## src/rtl/protobuf_byte_packer.sv

```systemverilog
// Purpose : packs a serialized protobuf byte stream little-endian into 32-bit words with byte strobes; tracks per-message byte length.
// Latency : 1 cycle from the accepted byte that completes a word (lane 3 or in_last) to out_valid.
// Backpr. : in_ready = !out_valid | out_ready; every byte stalls while a held output word is not being drained.
//
// Ports:
//   clock_clk, reset_reset_n        clock, asynchronous active-low reset
//   in_data/in_last/in_valid/in_ready   byte stream input (one byte per handshake)
//   out_data/out_strb/out_last/out_valid/out_ready   packed word output (byte n at [8n+7:8n])
//   msg_len                         bytes accepted in the current / just-finished message (saturating)
//   msg_done                        1-cycle pulse when the word carrying out_last is consumed
//
// Optional build macro: PB_PACKER_TIMEOUT_FLUSH_EN
//   When defined, a partial word that sits idle for IDLE_FLUSH_CYCLES cycles is pushed out
//   with out_last=0. When undefined, partial words leave only on in_last.
module protobuf_byte_packer #(
    parameter int unsigned IDLE_FLUSH_CYCLES = 16,
    parameter int unsigned LEN_W             = 16
) (
    input  logic             clock_clk,
    input  logic             reset_reset_n,
    input  logic [7:0]       in_data,
    input  logic             in_last,
    input  logic             in_valid,
    output logic             in_ready,
    output logic [31:0]      out_data,
    output logic [3:0]       out_strb,
    output logic             out_last,
    output logic             out_valid,
    input  logic             out_ready,
    output logic [LEN_W-1:0] msg_len,
    output logic             msg_done
);

    // Out-of-range idle threshold is a build error, not a silent wrap of the 8-bit counter.
    if (IDLE_FLUSH_CYCLES < 1 || IDLE_FLUSH_CYCLES > 255) begin : g_bad_idle_cycles
        $error("protobuf_byte_packer: IDLE_FLUSH_CYCLES must be in 1..255");
    end

    localparam logic [LEN_W-1:0] LEN_ONE = {{(LEN_W-1){1'b0}}, 1'b1};

    // Strobe covering lanes 0..l inclusive.
    function automatic logic [3:0] strb_upto(input logic [1:0] l);
        logic [3:0] s;
        case (l)
            2'd0:    s = 4'b0001;
            2'd1:    s = 4'b0011;
            2'd2:    s = 4'b0111;
            default: s = 4'b1111;
        endcase
        return s;
    endfunction

    // Expands a lane strobe into a 32-bit data mask.
    function automatic logic [31:0] strb_mask(input logic [3:0] s);
        return {{8{s[3]}}, {8{s[2]}}, {8{s[1]}}, {8{s[0]}}};
    endfunction

    // ---------------------------------------------------------------------------------------
    // State
    // ---------------------------------------------------------------------------------------
    logic [31:0]      acc_q,       acc_d;
    logic [1:0]       lane_q,      lane_d;
    logic [31:0]      out_data_q,  out_data_d;
    logic [3:0]       out_strb_q,  out_strb_d;
    logic             out_last_q,  out_last_d;
    logic             out_valid_q, out_valid_d;
    logic [LEN_W-1:0] msg_len_q,   msg_len_d;
    logic             msg_done_q,  msg_done_d;
    // Set once the in_last byte is taken: the next accepted byte restarts msg_len at 1.
    logic             new_msg_q,   new_msg_d;

    logic        byte_acc;
    logic        byte_done;
    logic        out_fire;
    logic        flush_go;
    logic [31:0] merged;
    logic [3:0]  done_strb;
    logic [3:0]  flush_strb;

    // ---------------------------------------------------------------------------------------
    // Idle flush
    // ---------------------------------------------------------------------------------------
`ifdef PB_PACKER_TIMEOUT_FLUSH_EN
    // The counter holds the number of idle cycles already completed, so the flush fires on
    // the edge that ends the IDLE_FLUSH_CYCLES-th idle cycle.
    localparam logic [7:0] IDLE_THRESH = 8'(IDLE_FLUSH_CYCLES - 1);

    logic [7:0] idle_cnt_q, idle_cnt_d;

    always_comb begin
        idle_cnt_d = idle_cnt_q;
        flush_go   = 1'b0;
        if (byte_acc || lane_q == 2'd0) begin
            // An accepted byte always wins over a pending flush.
            idle_cnt_d = 8'd0;
        end else if (idle_cnt_q >= IDLE_THRESH) begin
            // Threshold reached: flush only once the output register is free or draining,
            // otherwise park at the threshold and retry next cycle.
            if (!out_valid_q || out_ready) begin
                flush_go   = 1'b1;
                idle_cnt_d = 8'd0;
            end
        end else begin
            idle_cnt_d = idle_cnt_q + 8'd1;
        end
    end

    always_ff @(posedge clock_clk or negedge reset_reset_n) begin
        if (!reset_reset_n) begin
            idle_cnt_q <= 8'd0;
        end else begin
            idle_cnt_q <= idle_cnt_d;
        end
    end
`else
    assign flush_go = 1'b0;
`endif

    // ---------------------------------------------------------------------------------------
    // Datapath and control
    // ---------------------------------------------------------------------------------------
    always_comb begin
        in_ready   = !out_valid_q || out_ready;
        byte_acc   = in_valid && in_ready;
        out_fire   = out_valid_q && out_ready;
        byte_done  = byte_acc && ((lane_q == 2'd3) || in_last);
        done_strb  = strb_upto(lane_q);
        // Only evaluated when lane_q != 0, so lane_q-1 never wraps in use.
        flush_strb = strb_upto(lane_q - 2'd1);

        merged = acc_q;
        merged[{lane_q, 3'b000} +: 8] = in_data;

        acc_d       = acc_q;
        lane_d      = lane_q;
        out_data_d  = out_data_q;
        out_strb_d  = out_strb_q;
        out_last_d  = out_last_q;
        out_valid_d = out_valid_q;
        msg_len_d   = msg_len_q;
        new_msg_d   = new_msg_q;
        msg_done_d  = out_fire && out_last_q;

        if (byte_acc) begin
            if (new_msg_q) begin
                msg_len_d = LEN_ONE;
            end else if (msg_len_q != {LEN_W{1'b1}}) begin
                msg_len_d = msg_len_q + LEN_ONE;
            end
            new_msg_d = in_last;

            if (byte_done) begin
                acc_d  = 32'd0;
                lane_d = 2'd0;
            end else begin
                acc_d  = merged;
                lane_d = lane_q + 2'd1;
            end
        end

        if (out_fire) begin
            out_valid_d = 1'b0;
        end

        // A load in the same cycle as a drain overrides the clear, so full-rate traffic
        // never shows a bubble on out_valid. in_ready guarantees the register is free here.
        if (byte_done) begin
            out_data_d  = merged & strb_mask(done_strb);
            out_strb_d  = done_strb;
            out_last_d  = in_last;
            out_valid_d = 1'b1;
        end else if (flush_go) begin
            out_data_d  = acc_q & strb_mask(flush_strb);
            out_strb_d  = flush_strb;
            out_last_d  = 1'b0;
            out_valid_d = 1'b1;
            acc_d       = 32'd0;
            lane_d      = 2'd0;
        end
    end

    always_ff @(posedge clock_clk or negedge reset_reset_n) begin
        if (!reset_reset_n) begin
            acc_q       <= 32'd0;
            lane_q      <= 2'd0;
            out_data_q  <= 32'd0;
            out_strb_q  <= 4'd0;
            out_last_q  <= 1'b0;
            out_valid_q <= 1'b0;
            msg_len_q   <= '0;
            msg_done_q  <= 1'b0;
            new_msg_q   <= 1'b1;
        end else begin
            acc_q       <= acc_d;
            lane_q      <= lane_d;
            out_data_q  <= out_data_d;
            out_strb_q  <= out_strb_d;
            out_last_q  <= out_last_d;
            out_valid_q <= out_valid_d;
            msg_len_q   <= msg_len_d;
            msg_done_q  <= msg_done_d;
            new_msg_q   <= new_msg_d;
        end
    end

    assign out_data  = out_data_q;
    assign out_strb  = out_strb_q;
    assign out_last  = out_last_q;
    assign out_valid = out_valid_q;
    assign msg_len   = msg_len_q;
    assign msg_done  = msg_done_q;

endmodule

```

## config.mk

```make
export PLATFORM = ihp-sg13g2
export DESIGN_NAME = protobuf_byte_packer
export DESIGN_NICKNAME = d
export VERILOG_FILES = /design/src/rtl/protobuf_byte_packer.sv
export SDC_FILE = /design/constraint.sdc
export NUM_CORES = 1
export LEC_CHECK = 0
export BUFFER_PORTS_ARGS = -buffer_cell sg13g2_buf_2
export CAP_MARGIN = 20
export CORE_AREA = 18 18 154 157
export DETAILED_ROUTE_END_ITERATION = 12
export DIE_AREA = 0 0 172 175
export HOLD_SLACK_MARGIN = 0.1
export PLACE_DENSITY = 0.72
export SETUP_SLACK_MARGIN = 0.02
export SLEW_MARGIN = 20
export SYNTH_ARGS = -nofsm -noshare
export SYNTH_HDL_FRONTEND = slang
export SYNTH_SLANG_ARGS = --single-unit
```

## constraint.sdc

```tcl
create_clock -name clock_clk -period 1.3 [get_ports clock_clk]
set_input_delay 0.39 -clock clock_clk [delete_from_list [all_inputs] [get_ports clock_clk]]
set_output_delay 0.39 -clock clock_clk [all_outputs]
set_load 0.005 [all_outputs]
```

Yosys cells after proc, flatten, opt, wreduce, memory -nomap -nowiden
Cells that the tools add are included.
Word-level totals
  bits in registers: 90
  output and inout bits: 56
Operators by class
  $add $sub $neg: 3
  equality and inequality tests: 4
  shifts and indexed selects: 2
  mux-type cells: 11
  bitwise logic cells: 1
  reduce and logical (&&, ||, !) cells: 11
Operators with widths (count)
  $mux 32: 2
  $and 32x32->32: 1
  $bwmux 32: 1
  $mux 16: 2
  $shift 8x7->32 const A: 1
  $shiftx 8x7->32: 1
  $add 16x1->16 const B: 1
  $ne 16x16->1 const B: 1
  $pmux 4 s3: 1
  $neg 5->7: 1
  $eq 2x2->1 const B: 2
  $logic_and 1x1->1: 4
  $mux 4: 1
  $reduce_bool 2->1: 2
  $mux 1: 3
  $add 2x1->2 const B: 1
  $eq 2x1->1 const B: 1
  $logic_not 2->1: 1
  $logic_or 1x1->1: 2
  $mux 2: 1
  $reduce_and 2->1: 1
  $logic_not 1->1: 1

Longest topological paths before layout
Gate-level depths: netlist of run 1.
  depth in word-level cells: 5
  depth in mapped cells: 9
  depth with buffers taken out: 5

Least setup slack after synthesis of run 1
Ideal clock, no wire load.
  path type: input port to flip-flop
  start point: input port out_ready
  end point: register out_data_q[18], in the netlist out_data[18]
  library setup time: 0.117 ns
  arrival: 1.212 ns
  path slack: -0.029 ns
  stages on the path: 9
  path buffers: 4
  path through: nand2b_1 buf_2 and2_1 buf_4 nand2b_1 buf_1 buf_1 nor3_1 a21o_1
On the way
  word-level cells in the longest chain between the ends: 3
RTL lines
  from (decl): line 29  | input logic out_ready,
  $logic_or 1x1->1: line 123  | in_ready = !out_valid_q || out_ready;
  net in_ready: line 24  | output logic in_ready,
  $logic_and 1x1->1: line 124  | byte_acc = in_valid && in_ready;
  $logic_and 1x1->1: line 126  | byte_done = byte_acc && ((lane_q == 2'd3) || in_last);
  to (signal assigned): line 196  | out_data_q <= out_data_d;
  to (decl): line 63  | logic [31:0] out_data_q, out_data_d;
The timed path passes the listed nets, and every way through them passes these cells.
A chain may end at the register's enable or synchronous reset.

Worst setup path in the final report of run 1
  start point: register msg_len_q[0], in the netlist msg_len[0]
  end point: output port msg_len[0]
RTL lines
  from (decl): line 67  | logic [LEN_W-1:0] msg_len_q, msg_len_d;
  from (signal assigned): line 200  | msg_len_q <= msg_len_d;
  to (decl): line 30  | output logic [LEN_W-1:0] msg_len,
No word-level cell between the ends.

==> impl_metrics.env, run 1 <==
export IMPL_core_um2=18400
export IMPL_regArea_um2=4020
export IMPL_synthMostInstantiatedCell="dfrbpq_1"
export IMPL_worstPathRequired_ps=910
export IMPL_port_buffers=68
export IMPL_skew_ps=3.71
export IMPL_fin_crit_sh_pct=92.7
export IMPL_status="complete, but fails checks"
export IMPL_worstSkewPairLatency_ps=330
export IMPL_grt_max_degree=17
export IMPL_worstPathArrival_ps=820
export IMPL_synthTopCellsByCount="dfrbpq_1 (82), nand2_1 (62), o21ai_1 (58), a22oi_1 (44), a21oi_1 (28)"
export IMPL_drv_slew=0
export IMPL_via_count=3690
export IMPL_areaGrowthSynthToFinish_pct=22.9
export IMPL_synth_cell_types=28
export IMPL_drt_metal2_wl_um=7690
export IMPL_hpwl_um=11700
export IMPL_avgSynthCellArea_um2=16.6
export IMPL_drv_fanout=1
export IMPL_crit_type="reg2out"
export IMPL_path_clk_slew_ps=40
export IMPL_layout_drive_gt1_share_pct=20.2
export IMPL_tightest_slew_ps=243
export IMPL_dr_pass1_iters=4
export IMPL_multi_input_area_um2=2830
export IMPL_die_y_um=175
export IMPL_hp_class="in2reg"
export IMPL_period_minus_slack_ps=1210
export IMPL_numCtsBuffers=17
export IMPL_critical_path_cell_chain="buf_1, buf_2"
export IMPL_power_leakage_nw=644
export IMPL_dieWidth_um=172
export IMPL_setup_violations=0
export IMPL_grt_usage_pct=6.99
export IMPL_synth_ff_type="dfrbpq_1"
export IMPL_slew_headroom_pct=90.3
export IMPL_grt_pass1_wl_um=24400
export IMPL_finalHoldViolations=0
export IMPL_clock_sinks=82
export IMPL_routed_wl_um=15400
export IMPL_initial_core_util_pct=39.3
export IMPL_ys_seq_area_share_pct=55.5
export IMPL_syn_area_um2=7230
export IMPL_max_freq_mhz=830
export IMPL_fin_area_um2=8890
export IMPL_cts_tree="done"
export IMPL_root_buffer="buf_4"
export IMPL_violations="fanout limit"
export IMPL_syn_instance_count=436
export IMPL_endpoint_kind="output port"
export IMPL_powerDensity_nw_per_um2=932
export IMPL_synth_top_cell_by_area="dfrbpq_1"
export IMPL_drv_cap=0
export IMPL_tns_ps=0
export IMPL_placed_area_um2=8370
export IMPL_htreeDepth=4
export IMPL_grt_ovfl_total=0
export IMPL_path_max_fanout=8
export IMPL_post_synth_top_area_fraction_pct=55.5
export IMPL_ys_ff_latch=82
export IMPL_antenna_found_initial=0
export IMPL_rsz0062_at_grt="false"
export IMPL_grt_pass1_vias=3761
export IMPL_fill_cells=1089
export IMPL_gp_congestion=0.494
export IMPL_tapCellCount=0
export IMPL_ys_top_cells_by_area="dfrbpq_1 (56%), o21ai_1 (7.3%), a22oi_1 (6.6%)"
export IMPL_wl_metal3_um=7210
export IMPL_ios=69
export IMPL_cp_top_family="buffers and inverters"
export IMPL_drt_iter0_drc=268
export IMPL_wl_metal4_um=482
export IMPL_maxUsedRoutingLayer="Metal5"
export IMPL_critPathMaxStageDelay_ps=190
export IMPL_wl_per_cell_um=25.9
export IMPL_vdd_ir_drop_max_uv=10200
export IMPL_detail_route_antenna_nets=0
export IMPL_rows=36
export IMPL_dp_worst_setup_slack_ps=-25.3
export IMPL_critPathSlowestCell="dfrbpq_1"
export IMPL_nets=595
export IMPL_die_area_um2=30100
export IMPL_layout_setup_ws_ps=94.7
export IMPL_critical_path_startpoint_type="flip-flop"
export IMPL_vias_per_cell=6.21
export IMPL_clock_path_buffers=2
export IMPL_antenna_cells=0
export IMPL_drc=0
export IMPL_crit_buf_inv=2
export IMPL_synthesis_nets=449
export IMPL_yosys_warnings=1
export IMPL_hold_buffers=0
through the flow:
stage               instances  hold slack (ps)  power [mW]  utilization [%]
floorplan                 436              270        5.75                -
global placement          558              271        6.59             45.4
detailed placement        558              276        6.68             45.4
CTS                       590              214        8.33             48.0
global route              594              221        8.73             48.3
finish                    594              220        8.29             48.3
report_power, final:
| group | internal (mW) | switching, mW |
|---|---|---|
| Combinational | 0.865 | 1.00 |
| Sequential | 4.46 | 0.314 |
| Clock | 0.960 | 0.692 |
worst paths after layout:
check / end / cells after the start / startpoint / slack, ps
worst min-delay path: new_msg_q / 2 / in_last / 220
min in group asynchronous: msg_len[8] / 1 / reset_reset_n / 300
worst max register to register: msg_len[11] / 6 / msg_len[3] / 160
max in group asynchronous: out_data[30] / 3 / reset_reset_n / 650
worst min register to register: out_data[8] / 2 / out_data[8] / 290
worst max-delay path: msg_len[0] / 2 / msg_len[0] / 90
what timing repair did:
action,CTS,global route
cloned,0,0
pin swaps,1,4
resized for setup,1,5
setup endpoints to repair,7,11
setup buffers,1,4
hold endpoints to repair,0,0
cell families after synthesis:
family                 share of synthesized area [%]
AO/OA/AOI/OAI                                   20.7
multiplexers                                   0.276
flip-flops                                      55.5
AND/OR/NAND/NOR                                 18.0
buffers and inverters                           5.47
cell type report:
| cell class | instances | share of cell area, % |
|---|---|---|
| Clock buffer | 17 | 4.41 |
| Inverter | 22 | 1.35 |
| Multi-Input combinational cell | 300 | 31.8 |
| Clock inverter | 14 | 0.857 |
| Sequential cell | 82 | 45.2 |
| Timing Repair Buffer | 159 | 16.4 |
per-layer routing:
layer / vias up / GRT usage [%]
Metal1: 1898 / -
Metal2: 1686 / 16.6
Metal3: 103 / 11.8
Metal4: 3 / 0.0736
Metal5: - / 0
registers in the layout, indices dropped and copies added, names as in the netlist:
signal / cells
out_last: 1
lane_q: 2
out_data: 32
out_valid: 1
msg_len: 16
acc_q: 24
new_msg_q: 1
msg_done: 1
out_strb: 4
layout by cell type (no fill, tap or decap), drive strengths merged, types with 7 or more instances in the layout:
master	Yosys	routed
buf	32	176
dfrbpq	82	82
nand2	62	62
o21ai	58	58
a22oi	44	44
inv	22	36
a21oi	28	28
and2	27	27
a21o	19	19
nor3	12	12
nand3	10	10
nor2b	9	9
nand4	7	7
nor2	7	7
No activity file was read; power rests on OpenSTA's default activity.
==> run 2, diff against run 1 <==
--- a/config.mk
+++ b/config.mk
@@ -10,6 +10,7 @@
 export CORE_AREA = 18 18 154 157
 export DETAILED_ROUTE_END_ITERATION = 12
 export DIE_AREA = 0 0 172 175
+export GPL_TIMING_DRIVEN = 0
 export HOLD_SLACK_MARGIN = 0.1
 export PLACE_DENSITY = 0.72
 export SETUP_SLACK_MARGIN = 0.02
==> impl_metrics.env, run 2 (same netlist as run 1, synthesis figures left out) <==
export IMPL_grt_usage_pct=7.63
export IMPL_largest_reg_flops=32
export IMPL_final_common_cell="buf_2"
export IMPL_via_count=3782
export IMPL_grt_ovfl_total=0
export IMPL_dieWidth_um=172
export IMPL_numCtsBuffers=17
export IMPL_gp_congestion=0.496
export IMPL_root_buffer="buf_4"
export IMPL_areaGrowthSynthToFinish_pct=25.0
export IMPL_antenna_cells=0
export IMPL_layout_drive_gt1_share_pct=24.6
export IMPL_power_leakage_nw=639
export IMPL_core_um2=18400
export IMPL_hp_class="in2reg"
export IMPL_ios=69
export IMPL_rrSetupSlack_ps=30
export IMPL_wl_per_cell_um=28.6
export IMPL_worstPathArrival_ps=1480
export IMPL_drv_fanout=1
export IMPL_path_max_fanout=8
export IMPL_critical_path_startpoint_type="flip-flop"
export IMPL_placedCellCount=547
export IMPL_status="complete, but fails checks"
export IMPL_initial_core_util_pct=39.3
export IMPL_slew_headroom_pct=90.1
export IMPL_finalHoldViolations=0
export IMPL_hold_depth=2
export IMPL_violations="fanout limit"
export IMPL_powerDensity_nw_per_um2=939
export IMPL_period_minus_slack_ps=1270
export IMPL_drt_iter0_drc=285
export IMPL_tightest_slew_ps=249
export IMPL_nets=594
export IMPL_grt_pass1_wl_um=26200
export IMPL_path_clk_slew_ps=40
export IMPL_hold_buffers=0
export IMPL_htreeDepth=4
export IMPL_r2r_end="msg_len[6]"
export IMPL_worstSkewPairLatency_ps=330
export IMPL_drc=0
export IMPL_grt_pass1_vias=3921
export IMPL_fin_cells=593
export IMPL_antenna_found_initial=0
export IMPL_grt_max_degree=17
export IMPL_port_buffers=68
export IMPL_hpwl_um=12400
export IMPL_endpoint_kind="flip-flop"
export IMPL_finalCoreUtilization_pct=49.1
export IMPL_vdd_ir_drop_max_uv=9460
export IMPL_detail_route_antenna_nets=0
export IMPL_rows=36
export IMPL_clock_path_buffers=2
export IMPL_tapCellCount=0
export IMPL_skew_ps=3.40
export IMPL_holdPathEnd="msg_done"
export IMPL_worstPathRequired_ps=1510
export IMPL_drv_slew=0
export IMPL_crit_type="reg2reg"
export IMPL_reg2regPathDepth=8
export IMPL_die_area_um2=30100
export IMPL_setup_violations=0
export IMPL_cts_tree="done"
export IMPL_hold_start="out_ready"
export IMPL_holdWs_ps=213
export IMPL_vias_per_cell=6.38
export IMPL_clock_sinks=82
export IMPL_routed_wl_um=17000
export IMPL_dr_pass1_iters=4
export IMPL_fin_crit_sh_pct=97.7
export IMPL_drv_cap=0
export IMPL_r2r_start="msg_len[0]"
export IMPL_final_cell_mix="buf_2 (85), dfrbpq_1 (73), o21ai_1 (58)"
export IMPL_max_freq_mhz=787
export IMPL_rsz0062_at_grt="true"
export IMPL_die_y_um=175
## run 2: cell count changes in the layout (fill, tap and decap cells not counted), sizes merged
cell / change
buf: -1
## run 2: metrics by stage
step	TNS, ps	instance area, µm²	power (mW)	setup slack (ps)
2_1_floorplan	0	7270	5.75	29.7
3_5_place_dp	-26140	8200	6.64	-488
4_1_cts	0	8790	8.38	19.6
6_report	0	9040	8.48	29.5
5_1_grt	-448	9040	8.90	-52.2
3_3_place_gp	-46290	7890	6.46	-381
## run 2: worst max path at each step
stage / from / endpoint / slack (ps)
2_1_floorplan: out_ready / acc_q[7] / 30
3_3_place_gp: reset_reset_n / out_strb[0] / -380
3_5_place_dp: out_ready / acc_q[19] / -490
4_1_cts: out_valid / out_data[22] / 20
5_1_grt: msg_len[4] / msg_len[7] / -50
6_report: msg_len[0] / msg_len[6] / 30
## run 2: critical path, cell delays in order (launching register included)
cell	delay, ps
dfrbpq_2	200
buf_8	80
nand3_1	110
or4_1	240
o21ai_1	190
buf_8	140
buf_16	70
nand2_1	60
o21ai_1	50
## run 2: repair_timing
item	CTS	global route
setup buffers	6	12
resized for setup	26	40
cloned	0	0
endpoints found under the setup margin	69	63
pin swaps	5	9
## run 2: report_power, final
group | switching, mW | internal (mW)
sequential | 0.388 | 4.48
clock | 0.708 | 0.960
combinational | 1.01 | 0.935
total | 2.11 | 6.37
## run 2: cell type report
cell class	instances	area [µm²]
sequential	82	4030
timing repair buffer	129	1200
multi-input combinational	300	2890
clock buffer	17	392
buffer	29	330
fill	1075	9380
clock inverter	14	76.2
inverter	22	120
## run 2: routing by layer
layer / up-vias / routed length [µm] / GRT usage (%)
Metal5: - / 0 / 0
Metal4: 0 / 763 / 0.516
Metal3: 108 / 7820 / 12.2
Metal2: 1771 / 8390 / 18.4
Metal1: 1903 / - / -
==> run 3, diff against run 2 <==
--- a/config.mk
+++ b/config.mk
@@ -5,14 +5,17 @@
 export SDC_FILE = /design/constraint.sdc
 export NUM_CORES = 1
 export LEC_CHECK = 0
+export ABC_CLOCK_PERIOD_IN_PS = 1300
 export BUFFER_PORTS_ARGS = -buffer_cell sg13g2_buf_2
 export CAP_MARGIN = 20
+export CELL_PAD_IN_SITES_DETAIL_PLACEMENT = 1
+export CELL_PAD_IN_SITES_GLOBAL_PLACEMENT = 1
 export CORE_AREA = 18 18 154 157
 export DETAILED_ROUTE_END_ITERATION = 12
 export DIE_AREA = 0 0 172 175
 export GPL_TIMING_DRIVEN = 0
 export HOLD_SLACK_MARGIN = 0.1
-export PLACE_DENSITY = 0.72
+export PLACE_DENSITY = 0.85
 export SETUP_SLACK_MARGIN = 0.02
 export SLEW_MARGIN = 20
 export SYNTH_ARGS = -nofsm -noshare
==> impl_metrics.env, run 3 (same netlist as run 1, synthesis figures left out) <==
export IMPL_detail_route_antenna_nets=0
export IMPL_drt_iter0_drc=254
export IMPL_wl_metal4_um=1030
export IMPL_skew_ps=4.91
export IMPL_vias_per_cell=6.60
export IMPL_finalHoldViolations=0
export IMPL_hp_class="in2reg"
export IMPL_powerDensity_nw_per_um2=950
export IMPL_cts_tree="done"
export IMPL_critPathSlowestCell="or4_1"
export IMPL_slew_headroom_pct=90.0
export IMPL_critical_path_startpoint_type="flip-flop"
export IMPL_status="complete, but fails checks"
export IMPL_core_um2=18400
export IMPL_finalCoreUtilization_pct=49.2
export IMPL_fin_crit_sh_pct=95.6
export IMPL_port_buffers=68
export IMPL_rrSetupSlack_ps=60
export IMPL_worstSkewPairLatency_ps=340
export IMPL_drv_fanout=1
export IMPL_fill_cells=1301
export IMPL_holdWs_ps=212
export IMPL_path_max_fanout=8
export IMPL_violations="fanout limit"
export IMPL_grt_pass1_vias=4122
export IMPL_initial_core_util_pct=39.3
export IMPL_critical_path_cell_chain="nand4_1, or4_1, o21ai_1, buf_2, buf_8, a22oi_1, inv_1"
export IMPL_r2r_end="msg_len[1]"
export IMPL_wl_per_cell_um=32.3
export IMPL_layout_drive_gt1_share_pct=24.4
export IMPL_max_freq_mhz=805
export IMPL_tightest_slew_ps=251
export IMPL_final_cell_mix="buf_2 (89), dfrbpq_1 (73), buf_1 (60)"
export IMPL_numCtsBuffers=17
export IMPL_crit_end="msg_len[1]"
export IMPL_hpwl_um=13800
export IMPL_crit_type="reg2reg"
export IMPL_critPathMaxStageDelay_ps=260
export IMPL_root_buffer="buf_4"
export IMPL_wl_metal3_um=8570
export IMPL_dr_pass1_iters=4
export IMPL_final_common_cell="buf_2"
export IMPL_worstPathArrival_ps=1460
export IMPL_setup_violations=0
export IMPL_nets=600
export IMPL_die_y_um=175
export IMPL_hold_depth=2
export IMPL_clock_sinks=82
export IMPL_clock_path_buffers=2
export IMPL_grt_max_degree=17
export IMPL_rsz0062_at_grt="true"
export IMPL_die_area_um2=30100
export IMPL_power_leakage_nw=572
export IMPL_vdd_ir_drop_max_uv=8790
export IMPL_via_count=3955
export IMPL_antenna_cells=0
export IMPL_antenna_found_initial=0
export IMPL_areaGrowthSynthToFinish_pct=25.2
export IMPL_rows=36
export IMPL_largest_reg_flops=32
export IMPL_endpoint_kind="flip-flop"
export IMPL_period_minus_slack_ps=1240
export IMPL_worstPathRequired_ps=1520
export IMPL_reg2regPathDepth=7
export IMPL_drv_cap=0
export IMPL_htreeDepth=4
export IMPL_tns_ps=0
export IMPL_totalPowerFinal_mw=8.60
export IMPL_grt_pass1_wl_um=29500
export IMPL_dieWidth_um=172
export IMPL_grt_usage_pct=8.67
export IMPL_tapCellCount=0
export IMPL_drv_slew=0
export IMPL_ios=69
export IMPL_layout_setup_ws_ps=57.2
export IMPL_grt_ovfl_total=0
export IMPL_dp_worst_setup_slack_ps=-518
export IMPL_r2r_start="msg_len[10]"
export IMPL_cp_startpoint="msg_len[10]"
export IMPL_routed_wl_um=19400
export IMPL_path_clk_slew_ps=40
export IMPL_drt_metal2_wl_um=9720
export IMPL_drc=0
export IMPL_gp_congestion=0.509
run 3: cell count changes in the layout (fill, tap and decap cells not counted), sizes merged:
cell  before  now
buf      175  181
run 3: layout make-up:
| type | instances | area (µm²) | share of cell area, % |
|---|---|---|---|
| clock inverters | 14 | 76.2 | 0.842 |
| plain buffers | 28 | 307 | 3.39 |
| flip-flops and latches | 82 | 4030 | 44.5 |
| multi-input cells | 300 | 2880 | 31.8 |
| clock buffers | 17 | 392 | 4.33 |
| inverters | 22 | 120 | 1.32 |
| repair buffers | 136 | 1240 | 13.7 |
run 3: how the worst min path moves through the flow:
stage | startpoint | end | slack [ps]
floorplan | out_data[0] | out_data[0] | 270
global placement | out_data[13] | out_data[13] | 270
detailed placement | out_data[11] | out_data[11] | 280
CTS | out_ready | msg_done | 200
global route | out_ready | msg_done | 200
finish | out_ready | msg_done | 210
run 3: power by group:
part / internal (mW) / switching, mW / total, mW
clock: 0.961 / 0.728 / 1.69
sequential: 4.48 / 0.401 / 4.88
combinational: 0.932 / 1.10 / 2.03
run 3: through the flow:
| step | cell area, µm² | cells |
|---|---|---|
| 2_1_floorplan | 7270 | 436 |
| 3_3_place_gp | 7890 | 504 |
| 3_5_place_dp | 8200 | 547 |
| 4_1_cts | 8850 | 591 |
| 5_1_grt | 9050 | 599 |
| 6_report | 9050 | 599 |
run 3: repair_timing:
item / in CTS / in global routing
pin swaps: 7 / 10
endpoints found under the setup margin: 70 / 68
hold buffers: 0 / 0
setup buffers: 14 / 13
resized for setup: 28 / 38
run 3: routing by layer:
layer	track usage (%)	part of all wire (%)	vias up
Metal1	-	-	1922
Metal2	21.9	50	1895
Metal3	13.3	44	135
Metal4	0.280	5.3	3
Metal5	0	0.23	-
run 3: critical path, delay by kind of cell (launching register included):
family,cells,cell delay [ps]
and+or+nand+nor,2,430
buffers and inverters,3,270
AOI/OAI and AO/OA,2,190
DFF,1,250
